<file path="config.mk">
export PLATFORM = asap7
export DESIGN_NAME = port_serial_tx_flat
export DESIGN_NICKNAME = d
export VERILOG_FILES = /design/src/rtl/port_serial_tx_if.sv /design/src/rtl/port_serial_tx.sv /design/src/flat_wrapper.sv
export SDC_FILE = /design/constraint.sdc
export NUM_CORES = 1
export LEC_CHECK = 0
export BUFFER_PORTS_ARGS = -buffer_cell BUFx2_ASAP7_75t_R
export CAP_MARGIN = 30
export CORE_MARGIN = 0.5
export CORE_UTILIZATION = 25
export CORNER = BC
export DETAILED_ROUTE_END_ITERATION = 8
export PLACE_DENSITY_LB_ADDON = 0.12
export SLEW_MARGIN = 10
export SYNTH_ARGS = -nofsm -noshare
export SYNTH_HDL_FRONTEND = slang
export SYNTH_SLANG_ARGS = --single-unit
</file>
<file path="constraint.sdc">
# times in ps, capacitances in fF
create_clock -name clk -period 180 [get_ports clk]
set_clock_uncertainty 5 [all_clocks]
set_input_delay 36 -clock clk [delete_from_list [all_inputs] [get_ports clk]]
set_output_delay 36 -clock clk [all_outputs]
set_load 2 [all_outputs]
</file>
<file path="src/rtl/port_serial_tx_if.sv">
// CPU-side port bundle for the serial transmitter: output ports in, status ports and tx line out.
// Purely wiring. There is no latency and no state in this file.
// There is no backpressure here. The transmitter reports busy and pending status to the CPU via in_p1.
interface port_serial_tx_if;
    logic [7:0] out_p0;   // data byte to transmit
    logic [7:0] out_p1;   // bit0 = go toggle, bits 7:1 ignored
    logic [7:0] in_p0;    // frames-sent counter
    logic [7:0] in_p1;    // bit0 busy, bit1 pending
    logic       tx;       // serial line, idles high

    // CPU / testbench side
    modport master (
        output out_p0,
        output out_p1,
        input  in_p0,
        input  in_p1,
        input  tx
    );

    // Transmitter side
    modport slave (
        input  out_p0,
        input  out_p1,
        output in_p0,
        output in_p1,
        output tx
    );
endinterface

</file>
<file path="src/rtl/port_serial_tx.sv">
// Async serial transmitter on the CPU port pair. Toggling out_p1[0] sends out_p0 as an 8N1 frame (8E1 with PORT_TX_PARITY_EN).
// tx falls 1 cycle after the toggle is seen. The frame lasts 10*CLKS_PER_BIT cycles (11*CLKS_PER_BIT with parity).
// One request is held pending while a frame is busy and is accepted on the first idle cycle. An even number of toggles cancels itself.
module port_serial_tx #(
    parameter int CLKS_PER_BIT = 16
) (
    input  logic              clk,
    input  logic              reset,   // asynchronous, active-low
    port_serial_tx_if.slave   bus
);

    localparam int BW = (CLKS_PER_BIT > 1) ? $clog2(CLKS_PER_BIT) : 1;
    localparam logic [BW-1:0] BAUD_LAST = BW'(CLKS_PER_BIT - 1);

    typedef enum logic [2:0] {
        S_IDLE,
        S_START,
        S_DATA,
`ifdef PORT_TX_PARITY_EN
        S_PARITY,
`endif
        S_STOP
    } state_t;

    state_t        state_q;
    logic          tx_q;
    logic          busy_q;
    logic          go_q;
    logic [7:0]    cnt_q;
    logic [7:0]    shift_q;
    logic [2:0]    bit_q;
    logic [BW-1:0] baud_q;
`ifdef PORT_TX_PARITY_EN
    logic          parity_q;
`endif

    logic pending;
    logic baud_last;
    logic unused_p1_bits;

    // A request is outstanding whenever the go level differs from the last accepted level
    assign pending        = bus.out_p1[0] ^ go_q;
    assign baud_last      = (baud_q == BAUD_LAST);
    assign unused_p1_bits = ^bus.out_p1[7:1];

    assign bus.tx    = tx_q;
    assign bus.in_p0 = cnt_q;
    assign bus.in_p1 = {6'b0, pending, busy_q};

    // Frame sequencer: every output is registered, and go_q moves only on acceptance
    always_ff @(posedge clk or negedge reset) begin
        if (!reset) begin
            state_q  <= S_IDLE;
            tx_q     <= 1'b1;
            busy_q   <= 1'b0;
            go_q     <= 1'b0;
            cnt_q    <= 8'd0;
            shift_q  <= 8'd0;
            bit_q    <= 3'd0;
            baud_q   <= '0;
`ifdef PORT_TX_PARITY_EN
            parity_q <= 1'b0;
`endif
        end else begin
            case (state_q)
                S_IDLE: begin
                    if (pending) begin
                        shift_q  <= bus.out_p0;
                        go_q     <= bus.out_p1[0];
                        state_q  <= S_START;
                        tx_q     <= 1'b0;
                        busy_q   <= 1'b1;
                        baud_q   <= '0;
                        bit_q    <= 3'd0;
`ifdef PORT_TX_PARITY_EN
                        parity_q <= ^bus.out_p0;
`endif
                    end
                end

                S_START: begin
                    if (baud_last) begin
                        baud_q  <= '0;
                        state_q <= S_DATA;
                        tx_q    <= shift_q[0];
                    end else begin
                        baud_q  <= baud_q + 1'b1;
                    end
                end

                S_DATA: begin
                    if (baud_last) begin
                        baud_q <= '0;
                        if (bit_q == 3'd7) begin
`ifdef PORT_TX_PARITY_EN
                            state_q <= S_PARITY;
                            tx_q    <= parity_q;
`else
                            state_q <= S_STOP;
                            tx_q    <= 1'b1;
`endif
                        end else begin
                            bit_q   <= bit_q + 3'd1;
                            shift_q <= {1'b0, shift_q[7:1]};
                            tx_q    <= shift_q[1];
                        end
                    end else begin
                        baud_q <= baud_q + 1'b1;
                    end
                end

`ifdef PORT_TX_PARITY_EN
                S_PARITY: begin
                    if (baud_last) begin
                        baud_q  <= '0;
                        state_q <= S_STOP;
                        tx_q    <= 1'b1;
                    end else begin
                        baud_q  <= baud_q + 1'b1;
                    end
                end
`endif

                S_STOP: begin
                    if (baud_last) begin
                        baud_q  <= '0;
                        state_q <= S_IDLE;
                        busy_q  <= 1'b0;
                        cnt_q   <= cnt_q + 8'd1;
                    end else begin
                        baud_q  <= baud_q + 1'b1;
                    end
                end

                default: begin
                    state_q <= S_IDLE;
                    tx_q    <= 1'b1;
                    busy_q  <= 1'b0;
                end
            endcase
        end
    end

endmodule

</file>
<file path="src/flat_wrapper.sv">
// flat-port wrapper written by rule: the top's interface ports become plain ports
module port_serial_tx_flat 
#(
    parameter int CLKS_PER_BIT = 16
)
  (clk, reset, bus_out_p0, bus_out_p1, bus_in_p0, bus_in_p1, bus_tx);
  port_serial_tx_if bus_i ();
  input  logic clk;
  input  logic reset;
  input wire logic [$bits(bus_i.out_p0)-1:0] bus_out_p0;
  input wire logic [$bits(bus_i.out_p1)-1:0] bus_out_p1;
  output wire logic [$bits(bus_i.in_p0)-1:0] bus_in_p0;
  output wire logic [$bits(bus_i.in_p1)-1:0] bus_in_p1;
  output wire logic [$bits(bus_i.tx)-1:0] bus_tx;
  assign bus_i.out_p0 = bus_out_p0;
  assign bus_i.out_p1 = bus_out_p1;
  assign bus_in_p0 = bus_i.in_p0;
  assign bus_in_p1 = bus_i.in_p1;
  assign bus_tx = bus_i.tx;
  port_serial_tx #(.CLKS_PER_BIT(CLKS_PER_BIT)) u_core (.clk(clk), .reset(reset), .bus(bus_i));
endmodule
</file>
==> out/metrics.csv, run 1 <==
metric,value,unit
synthSimpleGateAreaFrac,0.146,
antenna_cells,0,
leakagePower,0.0145,uW
worstPathRequired,200,ps
cp-end-kind,flop,
layout_commonest_cell,BUFx3,
p_int,780,uW
route.detailed.drc,0,
min_period,184,ps
synth_comb_area_leader,compound AO/OA/AOI/OAI gates,
num_vias,1649,
h-tree-depth,1,
gp_congestion,0.496,
drive_above_1_share,0.374,
critPathKind,reg2reg,
wl_per_cell,1.42,um
ys_seq_area_frac,0.467,
gr-usage-all-layers,0.0492,
power_frac_comb,0.614,
worst_slack,-3.53,ps
rsz0062_at_grt,true,
crit_fanout,4,
worstReg2RegStart,u_core.baud_q[3],
syn_area,22.7,um2
yosys.area_share.adder,0,
cp_slowest_cell,DFFASRHQNx1,
cts_inserted_buffers,3,
die-area,111,um2
min_path_type,in2async,
drv_cap,0,
gr-total-overflow,0,
route.m3.wl,212,um
cp_top_family,flip-flops,
synth_top_area_frac,0.467,
r2r_cells,6,
tightest_slew,64.0,ps
clockPowerShare,0.073,
drtIter0Drc,3,
ios,35,
fmax,5.45,GHz
r2r_end,u_core.shift_q[6],
nFillCells,471,
yosys.area.top_type,DFFASRHQNx1,
drt_pass1_iterations,2,
wl_m4,22,um
synth.distinct_cells,26,
powerDensity,41700,nW/um2
cts_buffer_depth,2,
relSlewSlack,0.800,
cpMostUsedCell,BUFx3,
seq_power_share,0.313,
rows,35,
clockRootBuffer,BUFx2,
synth_xor_area_frac,0.0577,
final_antenna_net_count,0,
hpwlAfterDp,316,um
vdd_ir_drop_max,5890,uV
drt-m2-wl,193,um
hold_viol,0,
nets,258,
violations,negative setup slack,
die_y,10.5,um
reg2reg_slack,-4,ps
slew_viol_final,0,
start_kind,flop,
clock_latency,38,ps
p_total,1240,uW
synth_compound_area_frac,0.217,
min_period_over_period,1.02,
setup_viol,9,
crit_buf_inv,2,
layout.cells.non_filler,308,
cts_tree,built,
run_status,finished with violations,
numPortBuffers,21,
arrival,204,ps
grt_pass1_vias,1508,
area_growth,30.8,%
synth_area_per_cell,0.137,um2
power_switching,460,uW
dieWidth,10.5,um
path_clk_slew,33,ps
drt_wl_total,437,um
viasPerCell,5.35,
slowest_delay,47,ps
grt_pass1_wl,693,um
dp.cells,290,
synthesis.instances,166,
grt_max_degree,19,
ys_warn_count,1,
core_area,89.3,um2
initial_core_util,0.255,
p_sw_frac,0.371,
crit_chain,"BUFx3, OR5x1, OAI21x1, BUFx3, AO21x1, OA21x2",
synth-seq-cells,28,
synth_area_leaders,"DFFASRHQNx1 (47%), AO21x1 (8.1%), OA21x2 (6.7%)",
final_cell_mix,"BUFx3 (30), DFFASRHQNx1 (28), TIEHIx1 (28)",
numClockSinks,28,
## through the flow
stage	hold slack, ps	worst slack [ps]	instance area [um2]	util	TNS (ps)
3_3_place_gp	33.4	0.439	28.0	0.314	0
5_1_grt	4.17	-7.72	29.7	0.333	-67.8
6_report	5.40	-3.53	29.7	0.333	-15.8
2_1_floorplan	5.21	-23.6	24.2	-	-65.1
3_5_place_dp	33.5	1.59	28.0	0.314	0
4_1_cts	4.00	-6.48	29.1	0.325	-26.4
## cells in the mapped netlist
master	n
NAND2x1	6
TIELOx1	1
XOR2x2	1
OAI21x1	8
OA211x2	2
BUFx6f	1
AND2x2	5
AO21x1	21
AND4x1	1
BUFx3	2
NOR2x1	1
INVx1	26
OR3x1	6
OR4x1	6
XNOR2x2	5
AND3x1	8
BUFx2	14
OA21x2	15
OAI22x1	1
OR2x2	1
DFFASRHQNx1	28
AOI22x1	1
TIEHIx1	1
AO32x1	1
OR5x1	2
XNOR2x1	2
## state kept, by name, summed over array words and instances, names as in the netlist
name and count:
u_core.bus.in_p0 8, u_core.bit_q 3, u_core.shift_q 8, u_core.busy_q 1
u_core.bus.tx 1, u_core.baud_q 4, u_core.go_q 1, u_core.state_q 2
## worst reg2reg max path, stage by stage, from the launching register on
cell	delay, ps
DFFASRHQNx1	47
BUFx3	18
OR5x1	36
OAI21x1	14
BUFx3	21
AO21x1	13
OA21x2	16
## timing repair
item | 4_1_cts | 5_1_grt
gates resized for setup | 2 | 1
setup buffers | 7 | 7
pin swaps | 8 | 6
setup endpoints to repair | 13 | 17
endpoints found under the hold margin | 16 | 0
hold buffers | 1 | 0
## how the worst max path moves through the flow
stage	from	end	slack, ps	cells after the start
3_3_place_gp	bus_out_p1[0]	u_core.shift_q[6]	0.4	5
5_1_grt	u_core.baud_q[3]	u_core.shift_q[6]	-8	6
6_report	u_core.baud_q[3]	u_core.shift_q[6]	-4	6
2_1_floorplan	u_core.baud_q[1]	u_core.bus.in_p0[7]	-24	6
4_1_cts	u_core.go_q	bus_in_p1[1]	-6	3
3_5_place_dp	bus_out_p1[0]	u_core.shift_q[5]	2	5
## routing by layer
| metal | GRT usage | share of wire | vias to the layer above |
|---|---|---|---|
| M1 | - | - | 648 |
| M2 | 0.115 | 0.44 | 933 |
| M3 | 0.0977 | 0.49 | 51 |
| M4 | 0.0128 | 0.050 | 17 |
| M5 | 0.0144 | 0.021 | 0 |
| M6 | 0 | 0 | 0 |
| M7 | 0 | 0 | - |
## power groups by stage
stage / clock network (uW) / registers (uW) / logic (uW)
after floorplan: 0 / 410 / 519
after global placement: 0 / 395 / 654
after detailed placement: 0 / 395 / 653
after CTS: 96.2 / 388 / 723
after global routing: 100 / 393 / 797
final: 90.6 / 387 / 761
## area by class of cell
| cell class | count | area [um2] | area share |
|---|---|---|---|
| clock buffers | 3 | 0.219 | 0.00735 |
| inverters | 26 | 1.15 | 0.0387 |
| tie cells | 34 | 1.49 | 0.0500 |
| multi-input cells | 93 | 9.64 | 0.324 |
| repair buffers | 54 | 4.59 | 0.154 |
| flip-flops and latches | 28 | 10.6 | 0.357 |
| well taps | 70 | 2.04 | 0.0686 |
## logic make-up after synthesis
family	Yosys count
AND/OR/NAND/NOR	36
other	2
XOR/XNOR	8
AO/OA/AOI/OAI	49
flip-flops	28
buffers and inverters	43
Note: power is estimated with default switching activity, not from simulation.
==> run 2, diff against run 1 <==
==> constraint.sdc (replaced) <==
# times in ps, capacitances in fF
create_clock -name clk -period 210 [get_ports clk]
set_clock_uncertainty 5 [all_clocks]
set_input_delay 42 -clock clk [delete_from_list [all_inputs] [get_ports clk]]
set_output_delay 42 -clock clk [all_outputs]
set_load 2 [all_outputs]
==> out/metrics.csv, run 2 (synthesis gave the netlist of run 1 again) <==
metric,value,unit,change
p_int,577,uW,-26%
area_growth,21.8,%,
drt_wl_total,421,um,-3.7%
core_area,89.3,um2,unchanged
antenna_cells,0,,unchanged
cp_slowest_cell,DFFASRHQNx1,,
fin_tns_setup,0,ps,+15.8 ps
die-area,111,um2,unchanged
route.m3.wl,199,um,-6.1%
h-tree-depth,1,,unchanged
route.detailed.drc,0,,unchanged
numClockSinks,28,,unchanged
rows,35,,unchanged
worstPathRequired,163,ps,-37 ps
dieWidth,10.5,um,unchanged
gp_congestion,0.506,,+2.0%
power_switching,374,uW,-19%
drtIter0Drc,19,,+16
tightest_slew,63.0,ps,-1.08 ps
die_y,10.5,um,unchanged
ios,35,,unchanged
path_clk_slew,38,ps,+5 ps
min_path_type,in2async,,
grt_pass1_wl,674,um,-2.7%
num_vias,1571,,-4.7%
final_cell_mix,"DFFASRHQNx1 (28), TIEHIx1 (28), INVx1 (26)",,
hold_viol,0,,unchanged
cts_resized,0,,-2
slew_viol_final,0,,unchanged
min_period,203,ps,
top_layer_used,M5,,
arrival,156,ps,-48 ps
wl_m4,22,um,unchanged
vdd_ir_drop_max,5010,uV,-15%
gr-usage-all-layers,0.0483,,-0.000880
p_total,951,uW,-23%
clockPowerShare,0.093,,+0.020
hpwlAfterDp,313,um,-0.79%
clockRootBuffer,BUFx2,,
min_period_over_period,0.969,,
crit_fanout,5,,+1
cts_inserted_buffers,3,,unchanged
numPortBuffers,21,,unchanged
leakagePower,0.0122,uW,-15%
p_sw_frac,0.393,,+0.0221
wl_per_cell,1.46,um,+3.0%
gr-total-overflow,0,,unchanged
nets,237,,-8.1%
crit_chain,"XOR2x2, INVx1, BUFx2",,
drv_cap,0,,unchanged
cts_buffer_depth,2,,unchanged
clock_latency,40,ps,+2 ps
drt_pass1_iterations,2,,unchanged
viasPerCell,5.45,,+1.9%
critPathKind,reg2out,,
fin_util,0.310,,-0.0229
power_frac_comb,0.533,,-0.081
start_kind,flop,,
place_ws,14.0,ps,+12.4 ps
slowest_delay,51,ps,+4 ps
worst_slack,6.60,ps,+10.1 ps
grt_max_degree,18,,-1
seq_power_share,0.374,,+0.061
cp-end-kind,output pin,,
setup_viol,0,,-9
relSlewSlack,0.803,,+0.00339
drt-m2-wl,185,um,-4.1%
rsz0062_at_grt,false,,
powerDensity,34300,nW/um2,-18%
final_antenna_net_count,0,,unchanged
run_status,"finished, final reports clean",,
grt_pass1_vias,1431,,-5.1%
initial_core_util,0.255,,unchanged
cts_tree,built,,
drive_above_1_share,0.303,,-0.0712
fmax,4.92,GHz,
## run 2: cell count changes in the layout (fill, tap and decap cells not counted), sizes merged
cell and change:
BUF -21, INV +1
## run 2: path summary, 6_finish.rpt
path | depth (start not counted) | end | slack [ps] | from
setup / recovery | 3 | bus_in_p1[1] | 7 | u_core.go_q
hold / removal | 2 | u_core.shift_q[2] | 5 | reset
setup reg to reg | 4 | u_core.bus.in_p0[7] | 7 | u_core.baud_q[0]
hold reg to reg | 1 | u_core.busy_q | 35 | u_core.busy_q
max in group asynchronous | 3 | u_core.bus.in_p0[3] | 146 | reset
min in group clk | 2 | u_core.go_q | 10 | bus_out_p1[0]
## run 2: worst max-delay path: cells and delay by family (launching register included)
| kind | cells | cell delay [ps] |
|---|---|---|
| DFF | 1 | 51 |
| xor gates and xnor gates | 1 | 35 |
| buffers and inverters | 2 | 30 |
## run 2: power groups by stage
stage,sequential (uW),combinational (uW),clock [uW]
4_1_cts,356,511,92.6
5_1_grt,362,533,95.7
3_5_place_dp,362,509,0
2_1_floorplan,351,440,0
3_3_place_gp,362,509,0
6_report,356,507,88.6
## run 2: cell type report
class,instances,area (um2)
Fill cell,471,61.6
Sequential cell,28,10.6
Multi-Input combinational cell,93,9.56
Timing Repair Buffer,33,2.57
Tap cell,70,2.04
Tie cell,34,1.49
Inverter,26,1.14
Clock buffer,3,0.219
Clock inverter,1,0.0729
## run 2: repair_timing
| action | 4_1_cts | 5_1_grt |
|---|---|---|
| hold endpoints to repair | 12 | 0 |
| setup buffers | 0 | 0 |
| hold buffers | 1 | 0 |
## run 2: routing by layer
| layer | track usage | vias up |
|---|---|---|
| M5 | 0.0167 | 0 |
| M4 | 0.0113 | 16 |
| M2 | 0.115 | 891 |
| M1 | - | 607 |
| M7 | 0 | - |
| M3 | 0.0929 | 57 |
| M6 | 0 | 0 |
## run 2: metrics by stage
stage,cells,instance area (um2),hold slack (ps)
detailed placement,283,27.3,34.5
floorplan,198,24.1,11.2
global placement,283,27.3,34.3
global route,288,27.7,5.07
finish,288,27.7,4.94
CTS,288,27.7,5.13
